$ cat src/rtl/maze_pkg.sv
// Shared definitions for the rat-in-maze controller: FSM state codes,
// move directions and the direction-reversal helper.
package maze_pkg;

    typedef logic [1:0] dir_t;
    typedef logic [3:0] state_t;

    localparam dir_t DIR_UP    = 2'b00;
    localparam dir_t DIR_RIGHT = 2'b01;
    localparam dir_t DIR_LEFT  = 2'b10;
    localparam dir_t DIR_DOWN  = 2'b11;

    localparam state_t ST_IDLE   = 4'd0;
    localparam state_t ST_INIT   = 4'd1;
    localparam state_t ST_CHECK  = 4'd2;
    localparam state_t ST_TRY    = 4'd3;
    localparam state_t ST_READ   = 4'd4;
    localparam state_t ST_MOVE   = 4'd5;
    localparam state_t ST_NEXT   = 4'd6;
    localparam state_t ST_POPCHK = 4'd7;
    localparam state_t ST_BACK   = 4'd8;
    localparam state_t ST_DONE   = 4'd9;
    localparam state_t ST_FAIL   = 4'd10;

    // The encoding pairs each direction with its reverse as bitwise complements.
    function automatic dir_t opposite(input dir_t d);
        return ~d;
    endfunction

endpackage

$ cat src/rtl/maze_controller_if.sv
// Bundle of the controller's links to the location datapath, maze memory
// and direction stack; master is the controller, slave the surrounding logic.
interface maze_if;
    import maze_pkg::*;

    logic       start;
    logic [7:0] currLoc;
    dir_t       dir;
    logic       rgLd;
    logic [7:0] nxtLoc;
    logic       cntReach;
    logic [7:0] memAdr;
    logic       memRd;
    logic       memRdData;
    logic       memWr;
    logic       push;
    logic       pop;
    dir_t       stkDin;
    dir_t       stkTop;
    logic       stkEmpty;
    logic       done;
    logic       fail;

    modport master (
        input  start, nxtLoc, cntReach, memRdData, stkTop, stkEmpty,
        output currLoc, dir, rgLd, memAdr, memRd, memWr, push, pop, stkDin,
               done, fail
    );

    modport slave (
        output start, nxtLoc, cntReach, memRdData, stkTop, stkEmpty,
        input  currLoc, dir, rgLd, memAdr, memRd, memWr, push, pop, stkDin,
               done, fail
    );

endinterface

$ cat src/rtl/maze_controller.sv
// Depth-first search sequencer for a 16x16 maze: tries directions in fixed
// order, marks visited cells, and backtracks through the external direction stack.
module maze_controller
    import maze_pkg::*;
#(
    parameter logic [7:0] START_LOC = 8'h00,
    parameter logic [7:0] GOAL_LOC  = 8'hFF
) (
    input  logic clk,
    input  logic rst,
    maze_if.master bus
);

    state_t     state_q, state_d;
    logic [7:0] curr_loc_q, curr_loc_d;
    dir_t       dir_reg_q, dir_reg_d;

    dir_t       dir_o;
    logic       rg_ld;
    logic [7:0] mem_adr;
    logic       mem_rd;
    logic       mem_wr;
    logic       push_o;
    logic       pop_o;
    logic       done_o;
    logic       fail_o;

    always_comb begin
        state_d    = state_q;
        curr_loc_d = curr_loc_q;
        dir_reg_d  = dir_reg_q;
        dir_o      = dir_reg_q;
        rg_ld      = 1'b0;
        mem_adr    = curr_loc_q;
        mem_rd     = 1'b0;
        mem_wr     = 1'b0;
        push_o     = 1'b0;
        pop_o      = 1'b0;
        done_o     = 1'b0;
        fail_o     = 1'b0;

        case (state_q)
            ST_IDLE: begin
                if (bus.start) state_d = ST_INIT;
            end
            ST_INIT: begin
                curr_loc_d = START_LOC;
                dir_reg_d  = DIR_UP;
                mem_wr     = 1'b1;
                mem_adr    = START_LOC;
                rg_ld      = 1'b1;
                state_d    = ST_CHECK;
            end
            ST_CHECK: begin
                state_d = (curr_loc_q == GOAL_LOC) ? ST_DONE : ST_TRY;
            end
            ST_TRY: begin
                if (bus.cntReach) begin
                    state_d = ST_NEXT;
                end else begin
                    mem_rd  = 1'b1;
                    mem_adr = bus.nxtLoc;
                    state_d = ST_READ;
                end
            end
            ST_READ: begin
                // Address stays on the candidate while the memory returns its bit.
                mem_adr = bus.nxtLoc;
                state_d = bus.memRdData ? ST_NEXT : ST_MOVE;
            end
            ST_MOVE: begin
                push_o     = 1'b1;
                mem_wr     = 1'b1;
                mem_adr    = bus.nxtLoc;
                curr_loc_d = bus.nxtLoc;
                rg_ld      = 1'b1;
                dir_reg_d  = DIR_UP;
                state_d    = ST_CHECK;
            end
            ST_NEXT: begin
                if (dir_reg_q == DIR_DOWN) begin
                    state_d = ST_POPCHK;
                end else begin
                    dir_reg_d = dir_reg_q + 2'd1;
                    state_d   = ST_TRY;
                end
            end
            ST_POPCHK: begin
                state_d = bus.stkEmpty ? ST_FAIL : ST_BACK;
            end
            ST_BACK: begin
                // Undo the last forward move; resume with the direction after it.
                dir_o      = opposite(bus.stkTop);
                pop_o      = 1'b1;
                curr_loc_d = bus.nxtLoc;
                rg_ld      = 1'b1;
                dir_reg_d  = bus.stkTop;
                state_d    = ST_NEXT;
            end
            ST_DONE: begin
                done_o = 1'b1;
                if (bus.start) state_d = ST_INIT;
            end
            ST_FAIL: begin
                fail_o = 1'b1;
                if (bus.start) state_d = ST_INIT;
            end
            default: begin
                state_d = ST_IDLE;
            end
        endcase
    end

    always_ff @(posedge clk) begin
        if (rst) begin
            state_q    <= ST_IDLE;
            curr_loc_q <= START_LOC;
            dir_reg_q  <= DIR_UP;
        end else begin
            state_q    <= state_d;
            curr_loc_q <= curr_loc_d;
            dir_reg_q  <= dir_reg_d;
        end
    end

    assign bus.currLoc = curr_loc_q;
    assign bus.dir     = dir_o;
    assign bus.rgLd    = rg_ld;
    assign bus.memAdr  = mem_adr;
    assign bus.memRd   = mem_rd;
    assign bus.memWr   = mem_wr;
    assign bus.push    = push_o;
    assign bus.pop     = pop_o;
    assign bus.stkDin  = dir_reg_q;
    assign bus.done    = done_o;
    assign bus.fail    = fail_o;

endmodule
$ cat src/flat_wrapper.sv
// flat-port wrapper written by rule: the top's interface ports become plain ports
module maze_controller_flat import maze_pkg::*;
#(
    parameter logic [7:0] START_LOC = 8'h00,
    parameter logic [7:0] GOAL_LOC  = 8'hFF
)
  (clk, rst, bus_start, bus_nxtLoc, bus_cntReach, bus_memRdData, bus_stkTop, bus_stkEmpty, bus_currLoc, bus_dir, bus_rgLd, bus_memAdr, bus_memRd, bus_memWr, bus_push, bus_pop, bus_stkDin, bus_done, bus_fail);
  maze_if bus_i ();
  input  logic clk;
  input  logic rst;
  input wire logic [$bits(bus_i.start)-1:0] bus_start;
  input wire logic [$bits(bus_i.nxtLoc)-1:0] bus_nxtLoc;
  input wire logic [$bits(bus_i.cntReach)-1:0] bus_cntReach;
  input wire logic [$bits(bus_i.memRdData)-1:0] bus_memRdData;
  input wire logic [$bits(bus_i.stkTop)-1:0] bus_stkTop;
  input wire logic [$bits(bus_i.stkEmpty)-1:0] bus_stkEmpty;
  output wire logic [$bits(bus_i.currLoc)-1:0] bus_currLoc;
  output wire logic [$bits(bus_i.dir)-1:0] bus_dir;
  output wire logic [$bits(bus_i.rgLd)-1:0] bus_rgLd;
  output wire logic [$bits(bus_i.memAdr)-1:0] bus_memAdr;
  output wire logic [$bits(bus_i.memRd)-1:0] bus_memRd;
  output wire logic [$bits(bus_i.memWr)-1:0] bus_memWr;
  output wire logic [$bits(bus_i.push)-1:0] bus_push;
  output wire logic [$bits(bus_i.pop)-1:0] bus_pop;
  output wire logic [$bits(bus_i.stkDin)-1:0] bus_stkDin;
  output wire logic [$bits(bus_i.done)-1:0] bus_done;
  output wire logic [$bits(bus_i.fail)-1:0] bus_fail;
  assign bus_i.start = bus_start;
  assign bus_i.nxtLoc = bus_nxtLoc;
  assign bus_i.cntReach = bus_cntReach;
  assign bus_i.memRdData = bus_memRdData;
  assign bus_i.stkTop = bus_stkTop;
  assign bus_i.stkEmpty = bus_stkEmpty;
  assign bus_currLoc = bus_i.currLoc;
  assign bus_dir = bus_i.dir;
  assign bus_rgLd = bus_i.rgLd;
  assign bus_memAdr = bus_i.memAdr;
  assign bus_memRd = bus_i.memRd;
  assign bus_memWr = bus_i.memWr;
  assign bus_push = bus_i.push;
  assign bus_pop = bus_i.pop;
  assign bus_stkDin = bus_i.stkDin;
  assign bus_done = bus_i.done;
  assign bus_fail = bus_i.fail;
  maze_controller #(.START_LOC(START_LOC), .GOAL_LOC(GOAL_LOC)) u_core (.clk(clk), .rst(rst), .bus(bus_i));
endmodule
$ cat config.mk
export PLATFORM = ihp-sg13g2
export DESIGN_NAME = maze_controller_flat
export DESIGN_NICKNAME = d
export VERILOG_FILES = /design/src/rtl/maze_pkg.sv /design/src/rtl/maze_controller_if.sv /design/src/rtl/maze_controller.sv /design/src/flat_wrapper.sv
export SDC_FILE = /design/constraint.sdc
export NUM_CORES = 1
export LEC_CHECK = 0
export ABC_AREA = 0
export BUFFER_PORTS_ARGS = -buffer_cell sg13g2_buf_4
export CORE_MARGIN = 22
export CORE_UTILIZATION = 40
export CTS_BUF_LIST = sg13g2_buf_2
export DETAILED_ROUTE_END_ITERATION = 10
export GPL_TIMING_DRIVEN = 0
export PLACE_DENSITY = 0.63
export SYNTH_ARGS = -nofsm -noshare
export SYNTH_HDL_FRONTEND = slang
export SYNTH_SLANG_ARGS = --single-unit
$ cat constraint.sdc
create_clock -name clk -period 1.8 [get_ports clk]
set_input_delay 0.18 -clock clk [delete_from_list [all_inputs] [get_ports clk]]
set_output_delay 0.18 -clock clk [all_outputs]
set_load 0.005 [all_outputs]
# Word-level counts from Yosys, hierarchy flattened
# Cells that the tools add are included.
[totals] regBits=14 word_cells=49 output_inout_bits=27 inputBits=16
[classes] bitwise_logic=1 muxes=21 n_eq_ne=14 add_sub_neg=1 n_reduce_logical=9
[op_table] operator="case mux 4 bit (8 select lines)" n=1
[op_table] operator="case mux 8 bit (3 select lines)" n=1
[op_table] operator="== test 4 x 3 -> 1 bit (second input constant)" n=4
[op_table] operator="case mux 8 bit (2 select lines)" n=1
[op_table] operator="== test 4 bit (second input constant)" n=3
[op_table] operator="two-way mux 2 bit" n=5
[op_table] operator="== test 4 x 2 -> 1 bit (second input constant)" n=2
[op_table] operator="== test 8 bit (second input constant)" n=1
[op_table] operator="two-way mux 1 bit" n=8
[op_table] operator="two-way mux 4 bit" n=2
[op_table] operator="two-way mux 8 bit" n=1
[op_table] operator="case mux 2 bit (3 select lines)" n=1
[op_table] operator="OR reduction 2 bit" n=3
[op_table] operator="OR reduction 3 bit" n=2
[op_table] operator="== test 4 x 1 -> 1 bit (second input constant)" n=1
[op_table] operator="zero test 4 bit" n=1
[op_table] operator="two-way mux 3 bit" n=1
[op_table] operator="nonzero test 3 bit" n=1
[op_table] operator="adder 2 x 1 -> 2 bit (second input constant)" n=1
[op_table] operator="== test 2 bit (second input constant)" n=1
[op_table] operator="inequality test 2 x 1 -> 1 bit (second input constant)" n=1
[op_table] operator="inequality test 2 bit (second input constant)" n=1
[op_table] operator="NOT 2 bit" n=1
[op_table] operator="AND reduction 2 bit" n=1
[op_table] operator="nonzero test 2 bit" n=1

# Depth between registers and ports, before layout
[depth] depth_word=4 mapped_depth=7 mapped_depth_nobuf=6

# Worst setup path before layout
# OpenSTA, ideal clock, no wires.
[synth_timing] path_kind="reg2reg" startpoint="register u_core.state_q[3]" endpoint="register u_core.curr_loc_q[0], in the netlist u_core.bus.currLoc[0]" arrival_ps=784 stages_incl_launch_ff=7 setup_time_ps=124 synth_period_minus_slack_ps=908 slack_ps=892 required_time_ps=1676 path_buffers=1 path_cell_list="dfrbpq_1 nor2b_2 nand2b_1 a21o_1 buf_8 a22oi_1 nor2_1"
[synth_via] elab_chain_cells=3 elab_cells_between_ends=6 classes_between="eq/ne: 3; mux: 1; reduce/logical: 2"
[synth_rtl] element="start: declaration" line="maze_controller.sv:14" text="state_t state_q, state_d;"
[synth_rtl] element="start signal: assignment" line="maze_controller.sv:120" text="state_q <= state_d;"
[synth_rtl] element="== test 4 x 3 -> 1 bit or == test 4 bit (tied branches)" line="maze_controller.sv:42" text="case (state_q)"
[synth_rtl] element="OR reduction 2 bit (no source line)"
[synth_rtl] element="case mux 8 bit (2 select lines) or nonzero test 2 bit (tied branches)"
[synth_rtl] element="end signal: assignment" line="maze_controller.sv:121" text="curr_loc_q <= curr_loc_d;"
[synth_rtl] element="end: declaration" line="maze_controller.sv:15" text="logic [7:0] curr_loc_q, curr_loc_d;"
# Several ways; a longest one is shown, not always the timed one.
# A chain may end at the register's enable or synchronous reset.

# Worst setup path after layout
[layout_timing] startpoint="register u_core.state_q[2]" endpoint="output bus_memAdr[0]"
[layout_via] elab_chain_cells=3 elab_cells_between_ends=6 classes_between="eq/ne: 4; mux: 1; reduce/logical: 1"
[layout_rtl] element="== test 4 x 3 -> 1 bit" line="maze_controller.sv:42"
[layout_rtl] element="OR reduction 2 bit (no source line)"
[layout_rtl] element="case mux 8 bit (3 select lines) (*)" line="maze_controller.sv:42"
[layout_rtl] element="end: declaration" line="flat_wrapper.sv:20" text="output wire logic [$bits(bus_i.memAdr)-1:0] bus_memAdr;"
# Every way passes the cells marked *; elsewhere a longest branch is shown, timed or not.

==> flow_results.org <==
** Status
- The flow ran to the end, and the final reports show no timing, DRC or antenna violations.

** Final layout
- Summing all flip-flop and latch instances after layout gives 686 sq um.
- 0 antenna diodes ended up in the layout.
- Area growth from synthesis to final layout :: 41.3%
- Final-layout fill cell count :: 276
- In the final layout, the multi-input gates occupy 943 sq um.
- The count of cells in the finished layout, fillers not included, comes to 200.
- Cells with a size suffix above 1 make up around 30% of the layout.
- After the last flow step, the layout net total stands at 218.
- The library cell used most frequently in the layout, excluding fill and tap cells, is buf_4.
- The library cells used most frequently in the layout, excluding fill and tap cells, are 43 x buf_4, 22 x nor2_1, 17 x a22oi_1, 14 x dfrbpq_1, 14 x tiehi.

** Global routing
- GR Overflow Total :: 0
- The first global-routing pass estimated around 7.9 mm of wire.
- Via count of the first global-routing pass :: around 1200
- The number of antenna violations at the first check in global routing was 0.
- Entering global routing, the biggest net connects 9 pins.
- Global routing consumed, over all layers together, roughly 5.6% of the routing resources.

** Power
- Across the VDD grid, the largest voltage drop is about 0.0016 V.
- Fraction of power consumed by sequential logic :: around three fifths
- Net Sw Frac :: 24.0%
- Internal power of the cells :: between 0.0005 and 0.0006 W
- Clock Power Share :: a little over an eighth
- NetSw :: roughly 0.00018 W
- In this run the power density over the cells is between 200 and 300 nW/um^2.
- The analysis attributes to cell leakage a power of 142 nW.
- The share of total power dissipated in combinational logic is approximately 28%.

** Routing
- Routed wirelength normalized by instance count :: 25.1 um
- In the final routing, the length of wire on Metal2 measures roughly 2.9 mm.
- Detailed router's first-iteration violation count :: 47
- The final layout contains routed wiring with a total length of around 5 mm.
- Routed via count divided by cell count :: roughly 5.9
- Detailed routing placed a total of ~1.9 mm of wire on Metal3.
- Metal4 wirelength from detailed routing :: around 140 um
- Summing over every cut layer, the via total after detailed routing is around 1200.
- DRC errors left :: 0
- Once detail routing completed, the nets flagged for antenna violations numbered 0.
- DRT Pass-1 Iters :: 4

** Worst setup path
- Reg-to-reg slack, setup :: about 0.39 ns
- Buf+Inv Stages, Crit Path :: 6
- For this run, the slowest stage of the critical path takes 0.22 ns.
- The critical path crosses 9 cells after its start point.
- The most numerous cell type found on the critical path is buf_2.
- The critical path goes through buf_8, buf_1, buf_2, buf_2, nand2b_1, a21oi_2, a22oi_1, inv_1, buf_4.
- CP Launch Type :: flop
- Required time at the worst-slack endpoint :: approximately 1.6 ns
- On the critical path, the stage with the largest delay is an instance of dfrbpq_1.
- In this run the worst setup path terminates at bus_memAdr[0].
- Worst R2R End :: u_core.state_q[1]
- In this design, the largest share of critical-path delay is due to buffers and inverters.
- In this run the critical register-to-register path is launched from u_core.state_q[3].
- For the worst setup path, the data arrival time is 1.42 ns.
- By startpoint and endpoint, the worst setup path is classified as flop to output pin.
- STA classifies the critical path endpoint as an output pin.
- Register-to-Register Path Depth :: 9
- First element of the critical path :: u_core.state_q[2]
- Critical Path Fanout Max :: 8

** Clock tree
- Clock-pin slew was measured on the worst setup and hold paths at 0.09 ns.
- Clock tree synthesis found a total of 14 sinks.
- The clock passes through at most 2 buffers.
- CTS placed an instance of buf_2 at the clock tree root.
- Clock tree from TritonCTS :: done
- In this run the number of H-tree levels came out at 1.
- Clock latency reported for the late side of the worst-skew pair :: ~0.18 ns
- Number of buffers created by CTS :: 3
- Once the clock tree was built, the setup fixing pass inserted 0 buffers.

** Timing
- Setup repair after global routing missed its margin :: false
- The max-fanout violation count was 0.
- Total count of hold-check failures in the final report :: 0
- Tightest Pin Transition :: between 0.2 and 0.25 ns
- Derived from the worst setup path, the maximum achievable clock frequency is between 600 and 700 MHz.
- Hold WS :: ~0.14 ns
- Slew Limit Headroom :: between 90% and 100%
- Number of pins exceeding their max-slew limit in the final report :: 0
- Setup Skew :: about 0.0085 ns
- Shortest clock period the worst path allows after layout :: 1.60 ns
- After routing, the total negative slack on setup checks comes to 0 ns.
- The worst path uses about nine tenths of the clock period.
- Final count of negative-setup-slack endpoints :: 0

** Floorplanning
- Floorplan core area :: ~4700 sq um
- During I/O placement, the number of pins put on the boundary was 43.
- The die is approximately 110 um wide.
- Die H :: about 110 um
- Number of tap instances :: 0
- The floorplan has 18 rows.
- Die ar. :: ~13000 sq um
- Initial standard-cell utilization of the core :: 40.6%

** Run
- Across the run, the number of max-cap violations was 0.

** Synth
- In the synthesized netlist, the number of instances is 135.
- The synthesized netlist contains 31 unique library cells.
- Of the synthesized area, sequential elements account for between 30% and 40%.
- The synthesized netlist occupies a cell area of 1900 sq um.
- FF+latch count, synth :: 14
- After synthesis, the mean cell area works out to between 10 and 15 sq um.
- YS warnings :: 1

** Placed design
- Once detailed placement completed, the half-perimeter wirelength came to ~4.2 mm.
- Input and output buffers added on the ports amount to 42.
- Cell total after placement :: ~200
- At the end of routability-driven placement, the weighted congestion stood at around 0.53.

** Min path
- Worst hold path class :: input port to flop
-- timing repair --
item,in CTS,in global routing
gates resized for setup,0,1
hold buffers,0,0
endpoints found under the setup margin,0,1
-- per-stage QoR --
step                      setup slack [ns]  power [W]  util (%)  instance area [sq um]
after floorplan                      0.892   0.000576         -                   1990
after global placement               0.725   0.000654      55.7                   2600
after detailed placement             0.387   0.000662      56.8                   2650
after CTS                            0.152   0.000757      57.3                   2680
after global routing                0.0670   0.000785      57.4                   2680
final                                0.203   0.000755      57.4                   2680
-- state kept, by name (all words and copies together), names as in the netlist --
| register | flops |
|---|---|
| u_core.state_q | 4 |
| u_core.bus.currLoc | 8 |
| u_core.bus.stkDin | 2 |
-- cell usage after synthesis (all sizes together) --
library cell / n / area, sq um
o21ai: 6 / 54.4
nor2: 22 / 160
buf: 9 / 178
nor3: 6 / 61.7
inv: 14 / 81.6
nand4: 3 / 32.7
dfrbpq: 14 / 686
xnor2: 1 / 14.5
nand3: 6 / 54.4
nand2b: 9 / 92.5
or2: 2 / 18.1
or4: 1 / 14.5
and2: 1 / 9.07
a21o: 3 / 38.1
nor2b: 4 / 39.9
a21oi: 9 / 92.5
tiehi: 1 / 7.26
nand2: 3 / 25.4
a221oi: 2 / 29.0
nor4: 2 / 21.8
a22oi: 17 / 184
-- logic make-up after synthesis --
logic type      after synthesis  share of synthesized area, %
other cells                   1                         0.383
buf+inv                      23                          13.7
xor+xnor                      1                         0.766
simple gates                 59                          28.0
flops                        14                          36.2
compound gates               37                          21.0
-- layout make-up --
class,count,area share (%)
Timing Repair Buffer,49,24.7
Sequential cell,14,25.6
Clock buffer,3,1.02
Buffer,9,6.64
Multi-Input combinational cell,97,35.2
Tie cell,14,3.79
Inverter,14,3.05
-- metal layers --
metal   track usage [%]  share of wire [%]
Metal2             16.2                 59
Metal3             7.47                 39
Metal4                0                2.7
Metal5                0                  0
-- worst register-to-register path, stage by stage, from the launching register on --
cell	delay [ns]
dfrbpq_1	0.25
buf_16	0.10
buf_1	0.16
nand2b_2	0.18
a21o_1	0.14
buf_8	0.08
buf_1	0.19
inv_4	0.06
nor3_2	0.09
a21oi_1	0.07
-- power by group through the flow --
stage | registers, W | logic (W) | clock network (W)
after detailed placement | 0.000452 | 0.000210 | 0
after floorplan | 0.000450 | 0.000126 | 0
after global routing | 0.000440 | 0.000231 | 0.000114
after global placement | 0.000451 | 0.000202 | 0
final | 0.000441 | 0.000212 | 0.000102
after CTS | 0.000440 | 0.000211 | 0.000106
-- how the worst min path moves through the flow --
stage                            endpoint                   from  depth (start not counted)  slack [ns]
global placement    u_core.bus.currLoc[5]  u_core.bus.currLoc[5]                          2        0.34
global route         u_core.bus.stkDin[1]                    rst                          2        0.14
finish               u_core.bus.stkDin[1]                    rst                          2        0.14
detailed placement   u_core.bus.stkDin[1]                    rst                          2        0.34
CTS                  u_core.bus.stkDin[1]                    rst                          2        0.14
floorplan            u_core.bus.stkDin[1]                    rst                          1        0.24
No activity file was read; power rests on OpenSTA's default activity.
